`src/rtl/prog_loader_pkg.sv`:
```
// Shared types and constants for the boot-time program loader.
package prog_loader_pkg;

    typedef enum logic [2:0] {
        S_CNT_LO,
        S_CNT_HI,
        S_DATA,
        S_RUN,
        S_ERR
    } state_t;

    localparam int HDR_BYTES  = 2;  // little-endian 16-bit word count
    localparam int WORD_BYTES = 4;  // bytes per instruction word

endpackage

```
`src/rtl/prog_loader_byte_packer.sv`:
```
// Little-endian byte-to-word assembler. The first three bytes of a word are
// held in a shift register; the fourth byte is merged combinationally so
// the assembled word and its valid pulse appear in the same cycle the last
// byte is accepted.
module byte_packer
    import prog_loader_pkg::*;
(
    input  logic        clk,
    input  logic        reset,
    input  logic        clear,
    input  logic        byte_en,
    input  logic [7:0]  in_byte,
    output logic [31:0] word,
    output logic        word_valid
);

    localparam int BW = $clog2(WORD_BYTES);
    localparam int LW = 8 * (WORD_BYTES - 1);

    logic [BW-1:0] byte_idx;
    logic [LW-1:0] low_bytes;

    // Shift new bytes in from the top so byte 0 ends up in the lowest lane.
    always_ff @(posedge clk) begin
        if (reset || clear) begin
            byte_idx  <= '0;
            low_bytes <= '0;
        end else if (byte_en) begin
            byte_idx  <= byte_idx + BW'(1);
            low_bytes <= {in_byte, low_bytes[LW-1:8]};
        end
    end

    assign word       = {in_byte, low_bytes};
    assign word_valid = byte_en && (byte_idx == BW'(WORD_BYTES - 1));

endmodule

```
`src/rtl/prog_loader.sv`:
```
// Boot-time program loader: parses a 2-byte word-count header, assembles
// little-endian instruction words, writes them to instruction memory at
// consecutive addresses and releases the core once the last word lands.
module prog_loader
    import prog_loader_pkg::*;
#(
    parameter int          DEPTH_WORDS = 64,
    parameter logic [31:0] BASE_ADDR   = 32'h0000_0000
) (
    input  logic        clk,
    input  logic        reset,
    input  logic        in_valid,
    input  logic [7:0]  in_byte,
    output logic        in_ready,
    output logic        imem_we,
    output logic [31:0] imem_addr,
    output logic [31:0] imem_wdata,
    output logic        core_reset,
    output logic        done,
    output logic        error
);

    localparam int IW = $clog2(DEPTH_WORDS + 1);

    state_t        state, state_nxt;
    logic [7:0]    cnt_lo;
    logic [IW-1:0] cnt_words;
    logic [IW-1:0] word_idx;
    logic [15:0]   hdr_cnt;
    logic          hdr_bad;
    logic          accept;
    logic          pk_clear;
    logic          pk_en;
    logic [31:0]   word;
    logic          word_valid;
    logic          last_word;

    // Loading states take bytes unconditionally; the reset term keeps
    // in_ready low during the reset cycle itself.
    assign in_ready  = !reset && (state == S_CNT_LO || state == S_CNT_HI || state == S_DATA);
    assign accept    = in_valid && in_ready;
    assign hdr_cnt   = {in_byte, cnt_lo};
    assign hdr_bad   = (hdr_cnt == 16'd0) || (hdr_cnt > 16'(DEPTH_WORDS));
    assign pk_clear  = accept && (state == S_CNT_HI);
    assign pk_en     = accept && (state == S_DATA);
    assign last_word = word_valid && ((word_idx + IW'(1)) == cnt_words);

    byte_packer u_packer (
        .clk        (clk),
        .reset      (reset),
        .clear      (pk_clear),
        .byte_en    (pk_en),
        .in_byte    (in_byte),
        .word       (word),
        .word_valid (word_valid)
    );

    // State register.
    always_ff @(posedge clk) begin
        if (reset) state <= S_CNT_LO;
        else       state <= state_nxt;
    end

    // Next-state and status outputs.
    always_comb begin
        state_nxt  = state;
        core_reset = 1'b1;
        done       = 1'b0;
        error      = 1'b0;
        case (state)
            S_CNT_LO: if (accept) state_nxt = S_CNT_HI;
            S_CNT_HI: if (accept) state_nxt = hdr_bad ? S_ERR : S_DATA;
            S_DATA:   if (last_word) state_nxt = S_RUN;
            S_RUN: begin
                core_reset = 1'b0;
                done       = 1'b1;
            end
            S_ERR:    error = 1'b1;
            default:  state_nxt = S_CNT_LO;
        endcase
    end

    // Header capture and word index bookkeeping.
    always_ff @(posedge clk) begin
        if (reset) begin
            cnt_lo    <= '0;
            cnt_words <= '0;
            word_idx  <= '0;
        end else begin
            if (accept && state == S_CNT_LO) cnt_lo <= in_byte;
            if (pk_clear) begin
                cnt_words <= IW'(hdr_cnt);
                word_idx  <= '0;
            end else if (word_valid) begin
                word_idx  <= word_idx + IW'(1);
            end
        end
    end

    // Registered write port; address and data hold between strobes.
    always_ff @(posedge clk) begin
        if (reset) begin
            imem_we    <= 1'b0;
            imem_addr  <= BASE_ADDR;
            imem_wdata <= '0;
        end else begin
            imem_we <= word_valid;
            if (word_valid) begin
                imem_addr  <= BASE_ADDR + {{(30-IW){1'b0}}, word_idx, 2'b00};
                imem_wdata <= word;
            end
        end
    end

endmodule

```
`config.mk`:
```
export PLATFORM = asap7
export DESIGN_NAME = prog_loader
export DESIGN_NICKNAME = d
export VERILOG_FILES = /design/src/rtl/prog_loader_pkg.sv /design/src/rtl/prog_loader_byte_packer.sv /design/src/rtl/prog_loader.sv
export SDC_FILE = /design/constraint.sdc
export NUM_CORES = 1
export LEC_CHECK = 0
export BUFFER_PORTS_ARGS = -buffer_cell BUFx3_ASAP7_75t_R
export CORE_ASPECT_RATIO = 0.7
export CORE_MARGIN = 1
export CORE_UTILIZATION = 50
export CORNER = TC
export CTS_BUF_LIST = BUFx8_ASAP7_75t_R
export DETAILED_ROUTE_END_ITERATION = 10
export MAX_ROUTING_LAYER = M5
export PLACE_DENSITY = 0.74
export SLEW_MARGIN = 20
export SYNTH_ARGS = -nofsm -noshare
export SYNTH_HDL_FRONTEND = slang
export SYNTH_SLANG_ARGS = --single-unit
```
`constraint.sdc`:
```
# times in ps, capacitances in fF
create_clock -name clk -period 770 [get_ports clk]
set_clock_uncertainty 5 [all_clocks]
set_input_delay 154 -clock clk [delete_from_list [all_inputs] [get_ports clk]]
set_output_delay 154 -clock clk [all_outputs]
set_load 1 [all_outputs]
```
==> results.tsv, run 1 <==
metric	value	unit
status	finished, final reports clean	
sequential share of the synthesized area	0.4592	
WP buf/inv	4	
main combinational cell family by area after synthesis	simple AND/OR/NAND/NOR gates	
complex-gate fraction of the synthesized area	0.1850	
Final Hold Fails	0	
count of unique library cells instantiated by Yosys	27	
Routed WL per cell	1.708	um
detailed-route vias per instance	6.478	
clock tree from TritonCTS	built	
maximum level of the CTS H-tree	3	
crit share post-route	0.6125	
class of the tightest hold or removal check	reg -> reg	
total core area	114.0	um2
detailed router's first-iteration violation count	159	
smallest setup slack after layout	298.4	ps
horizontal die dimension	14.85	um
Total Power	0.2604	mW
clock root buffer	BUFx8	
leading cell type in the layout, fill and taps excluded	DFFHQNx1	
category of the most critical setup path	in -> reg	
Critical Path RT	807	ps
final setup TNS	0	ps
Critical-path top delay cell	INVx2	
max incr delay on CP	78	ps
startpoint kind of the worst setup timing path	input port	
GRT Residual Overflow	0	
Die Ht	10.99	um
Post-CTS Setup Repair Bufs	0	
sequence of cells on the critical path	BUFx3, INVx1, OR5x1, BUFx3, OR3x1, INVx2, AND5x1, OA21x2	
Detailed Place HPWL	669.4	um
final number of setup-violating endpoints	0	
die outline area	163.2	um2
total track usage	0.09254	
top flip-flop cell by instance count after synthesis	DFFHQNx1	
Initial DRT Pass Iterations	3	
final layout net count	488	
routed length on M3	400	um
post-synthesis area per instance	0.1313	um2
layout cell share with drive strength beyond 1	0.3755	
Inserted Diodes	0	
leakage power	64.94	nW
CTS max path bufs	2	
power density relative to cell area	4087	mW/mm2
yosys synthesis warning count	1	
dominant cell type by count on the critical path	BUFx3	
post-synthesis instance total	440	
via count of the first global-routing pass	3268	
final count of pins violating max slew	0	
RD Place Congestion	0.5564	
endpoint kind of the worst setup timing path	flip-flop	
count of port buffers added during placement	54	
starting density of the core	0.5067	
total of flip-flops plus latches after synthesis	91	
unrepaired setup endpoints after global routing	false	
clock-pin slew on the worst setup and hold paths	17	ps
share of async-settable or async-resettable flops after synthesis	0	
residual DRC count	0	
transition at the pin with the smallest max-transition slack	201.8	ps
Layout area overhead	10.27	%
maximum number of pins on one net before global-route repair	56	
clock insertion delay at the later pin of the skew report	55	ps
synthesized-area fraction occupied by xor and xnor cells	0.03886	
highest-count cells in the layout ignoring fill and taps	DFFHQNx1, NAND2x1, OA211x2	
count of antenna-violating nets left after detailed routing	0	
M4 wirelength from detailed routing	72	um
quantity of gates resized following cts	0	
area share of and/or/nand/nor cells after synthesis	0.1895	
global-route wire length before repair	1529	um
Total Routed Length	936	um
adder-cell share of the synthesized area	0	
# Max-Cap Violations	0	
maximum fanout along the worst path	47	
cell row count	33	
relative max-transition margin	0.3694	
vias after detailed routing	3550	
Top Family by Delay on Critical Path	simple AND/OR/NAND/NOR gates	
summed instance area of the synthesized netlist	57.78	um2
number of clock sinks	91	
min Tclk post-route	471.6	ps
number of top-level pins	80	
M2 Wirelength	429	um
# hold bufs at CTS	0	
largest voltage drop on the vdd net	1.268	mV
number of buffers created by CTS	9	
dpl ws	235.3	ps
achievable frequency	2120	MHz
endpoint arrival time on the critical path	508	ps
==> area by class of cell <==
| cell class | instances | area [um2] |
|---|---|---|
| Clock buffer | 12 | 2.100 |
| Clock inverter | 4 | 0.2770 |
| Fill cell | 597 | 50.32 |
| Inverter | 66 | 2.916 |
| Multi-Input combinational cell | 227 | 23.88 |
| Sequential cell | 91 | 26.54 |
| Tap cell | 66 | 1.925 |
| Tie cell | 25 | 1.094 |
| Timing Repair Buffer | 57 | 4.986 |
==> cells by family (layout without fill, tap and decap cells) <==
logic type,count (synthesis),after routing
DFF,91,91
other,1,25
AOI/OAI and AO/OA,92,92
xor gates and xnor gates,14,14
buffers and inverters,121,139
and+or+nand+nor,121,121
==> Yosys cell counts, types with 2 or more instances <==
cell type   n  area [um2]
DFFHQNx1   91       26.54
NOR2x1      2      0.1750
AO21x1      3      0.2624
OR4x1       3      0.3062
AND2x2      7      0.6124
XOR2x2      5      0.8019
OAI21x1     6      0.6998
INVx2       2      0.1166
OR2x2       3      0.2624
BUFx6f      2      0.2916
AND3x1      8      0.6998
NAND2x1    80       6.998
OR5x1       5      0.5832
INVx1      64       2.799
AND5x1      2      0.2333
OA211x2    77       8.981
OR3x1       7      0.6124
OA21x2      4      0.4082
BUFx2      48       3.499
AND4x1      3      0.3062
BUFx3       4      0.3499
XNOR2x2     9       1.443
==> worst reg2reg max path, stage delays in order, from the launching register on <==
cell and delay (ps):
DFFHQNx1 82, INVx2 19, OR5x1 46, BUFx3 48, OR3x1 61, INVx2 79
AND5x1 67, OA21x2 23
==> sequential cells by signal, indices dropped and copies added, names as in the netlist <==
register            flops
u_packer.low_bytes     24
word_idx                7
imem_wdata             32
u_packer.byte_idx       2
imem_we                 1
cnt_words               7
cnt_lo                  8
imem_addr               7
state                   3
==> stage by stage <==
stage               cells  hold WS [ps]    util  area [um2]
finish                548         64.67  0.5588       63.71
global route          548         68.43  0.5588       63.71
CTS                   548         64.98  0.5588       63.71
detailed placement    532         64.88  0.5379       61.34
global placement      532         62.88  0.5379       61.34
floorplan             464         59.54       -       58.83
==> layer usage <==
metal  global-route usage  share of wire
M7                      -              0
M6                      -              0
M5                0.02292          0.035
M4                0.03116          0.077
M3                 0.1198           0.43
M2                 0.1770           0.46
==> final timing paths <==
check | startpoint | end | slack [ps] | cells past startpoint
worst max-delay path | in_valid | state[0] | 298 | 8
worst min-delay path | state[1] | state[1] | 65 | 1
worst max register to register | state[0] | state[0] | 331 | 7
worst min register to register | state[1] | state[1] | 65 | 1
==> report_power, final <==
part | switching (mW) | total, mW | internal, mW
Sequential | 0.00210 | 0.145 | 0.143
Combinational | 0.00775 | 0.0144 | 0.00661
Clock | 0.0468 | 0.101 | 0.0545
Power figures use the tool's default switching activity.
==> run 2, diff against run 1 <==
==> constraint.sdc (replaced) <==
# times in ps, capacitances in fF
create_clock -name clk -period 447 [get_ports clk]
set_clock_uncertainty 5 [all_clocks]
set_input_delay 89.4 -clock clk [delete_from_list [all_inputs] [get_ports clk]]
set_output_delay 89.4 -clock clk [all_outputs]
set_load 1 [all_outputs]
==> results.tsv, run 2 (synthesized netlist as in run 1, its figures left out) <==
metric	value	unit	change
residual DRC count	0		unchanged
final setup TNS	0	ps	unchanged
hold slack final	44.34	ps	-20.33 ps
crit share post-route	0.8096		
status	finished, final reports clean		
total core area	114.0	um2	unchanged
class of the tightest hold or removal check	in -> reg		
clock-pin slew on the worst setup and hold paths	18	ps	about the same
internal cell power	0.3391	mW	+66%
total track usage	0.09432		+0.001777
cell depth of the worst flop-to-flop path	6		-1
vias after detailed routing	3612		+1.7%
final layout net count	491		+0.61%
# Max-Cap Violations	0		unchanged
global-route wire length before repair	1567	um	+2.5%
final number of setup-violating endpoints	0		unchanged
M2 Wirelength	424	um	-1.2%
instance count along the most critical hold path	2		+1
detailed router's first-iteration violation count	143		-10%
number of clock sinks	91		unchanged
unrepaired setup endpoints after global routing	false		
power density relative to cell area	6914	mW/mm2	+69%
Critical-path top delay cell	OA211x2		
Detailed Place HPWL	685.6	um	+2.4%
relative max-transition margin	0.3972		+0.02780
horizontal die dimension	14.85	um	unchanged
min Tclk post-route	361.9	ps	
count of filler cells inserted in the layout	627		+5.0%
RD Place Congestion	0.5562		about the same
sequence of cells on the critical path	BUFx3, INVx1, AND2x2, AND4x1, NOR2x1, OA211x2		
leakage power	65.33	nW	+0.59%
Post-CTS Setup Repair Bufs	0		unchanged
Inserted Diodes	0		unchanged
M4 wirelength from detailed routing	70	um	-2.8%
maximum fanout along the worst path	33		-30%
layout cell share with drive strength beyond 1	0.3773		+0.001801
maximum level of the CTS H-tree	3		unchanged
combined area of the multi-input logic cells	23.88	um2	unchanged
clock tree from TritonCTS	built		
register containing the most flip-flops in the final layout	imem_wdata		
Critical Path RT	488	ps	-318 ps
startpoint kind of the worst setup timing path	input port		
switching power total	0.1023	mW	+81%
switching power share of the total	0.2317		+0.01419
number of buffers created by CTS	9		unchanged
final cell area excluding filler cells	63.85	um2	+0.21%
CTS max path bufs	2		unchanged
count of antenna-violating nets left after detailed routing	0		unchanged
hold path start	reset		
area taken by flip-flops and latches	26.54	um2	unchanged
Total Routed Length	952	um	+1.7%
die outline area	163.2	um2	unchanged
worst reg2reg path startpoint	state[0]		
max incr delay on CP	80	ps	+2 ps
placed standard-cell area	61.60	um2	+0.43%
leading cell type in the layout, fill and taps excluded	DFFHQNx1		
Initial DRT Pass Iterations	3		unchanged
routed length on M3	427	um	+6.8%
largest voltage drop on the vdd net	2.714	mV	+110%
final count of pins violating max slew	0		unchanged
count of port buffers added during placement	54		unchanged
clock insertion delay at the later pin of the skew report	55	ps	about the same
transition at the pin with the smallest max-transition slack	192.9	ps	-8.895 ps
achievable frequency	2763	MHz	
quantity of gates resized following cts	0		unchanged
endpoint arrival time on the critical path	403	ps	-105 ps
category of the most critical setup path	in -> reg		
Clk pwr share	0.380		-0.009
endpoint kind of the worst setup timing path	flip-flop		
via count of the first global-routing pass	3395		+3.9%
Top Family by Delay on Critical Path	simple AND/OR/NAND/NOR gates		
Worst Hold Path EP	imem_addr[2]		
maximum number of pins on one net before global-route repair	40		-29%
Final Hold Fails	0		unchanged
Layout area overhead	10.50	%	
WP buf/inv	2		-2
clock root buffer	BUFx8		
relative contribution of sequential cells to total power	0.564		+0.008
Combinational Power Share	0.056		about the same
Register-to-Register Setup Slack	109	ps	-222 ps
detailed-route vias per instance	6.555		+1.2%
number of flip-flops under the largest register name	32		unchanged
GRT Residual Overflow	0		unchanged
highest-count cells in the layout ignoring fill and taps	DFFHQNx1, NAND2x1, OA211x2		
# hold bufs at CTS	0		unchanged
cell row count	33		unchanged
starting density of the core	0.5067		unchanged
Die Ht	10.99	um	unchanged
number of top-level pins	80		unchanged
largest registers	imem_wdata: 32 flops, u_packer.low_bytes: 24 flops, cnt_lo: 8 flops		
Routed WL per cell	1.728	um	+1.2%
Crit Reg-Reg Endpoint	imem_wdata[26]		
## run 2: changes by cell type in the layout (fill, tap and decap cells not counted), sizes merged
cell	before	now
BUF	69	70
INV	70	72
## run 2: worst reg2reg max path: stages, from the launching register on
cell and delay (ps):
DFFHQNx1 81, INVx2 18, OR5x1 62, OR3x1 41, BUFx3 57, NAND2x1 31
OA211x2 30
## run 2: power by group through the flow
| stage | Combinational [mW] | Clock (mW) | Sequential [mW] |
|---|---|---|---|
| final | 0.0248 | 0.168 | 0.249 |
| after detailed placement | 0.0246 | 0 | 0.258 |
| after CTS | 0.0248 | 0.170 | 0.249 |
| after global placement | 0.0243 | 0 | 0.258 |
| after floorplan | 0.0252 | 0 | 0.257 |
| after global routing | 0.0262 | 0.177 | 0.248 |
## run 2: per-layer routing
| layer | part of all wire | vias up | global-route usage |
|---|---|---|---|
| M6 | 0 | 0 | - |
| M7 | 0 | - | - |
| M3 | 0.45 | 180 | 0.1277 |
| M2 | 0.45 | 1912 | 0.1767 |
| M4 | 0.074 | 45 | 0.02997 |
| M1 | - | 1475 | - |
| M5 | 0.030 | 0 | 0.02216 |
## run 2: how the worst max path moves through the flow
stage | start | end | slack [ps] | cells past startpoint
floorplan | in_valid | imem_wdata[4] | 115 | 8
global placement | reset | u_packer.low_bytes[4] | 44 | 6
detailed placement | reset | u_packer.low_bytes[4] | 36 | 6
CTS | reset | u_packer.low_bytes[4] | 91 | 6
global route | reset | u_packer.low_bytes[4] | 77 | 6
finish | reset | u_packer.low_bytes[16] | 85 | 6
## run 2: metrics by stage
stage / setup slack [ps] / util / cells / total power [mW]
global placement: 44.14 / 0.5402 / 535 / 0.2818
CTS: 91.28 / 0.5599 / 551 / 0.4432
floorplan: 115.2 / - / 464 / 0.2818
finish: 85.11 / 0.5599 / 551 / 0.4414
global route: 76.52 / 0.5599 / 551 / 0.4511
detailed placement: 36.48 / 0.5402 / 535 / 0.2822
## run 2: cell type report
type | count | share of cell area
Clock inverter | 6 | 0.007764
Clock buffer | 10 | 0.02740
Multi-Input combinational cell | 227 | 0.3741
Tie cell | 25 | 0.01713
Sequential cell | 91 | 0.4156
Inverter | 66 | 0.04567
Timing Repair Buffer | 60 | 0.08221
Tap cell | 66 | 0.03014
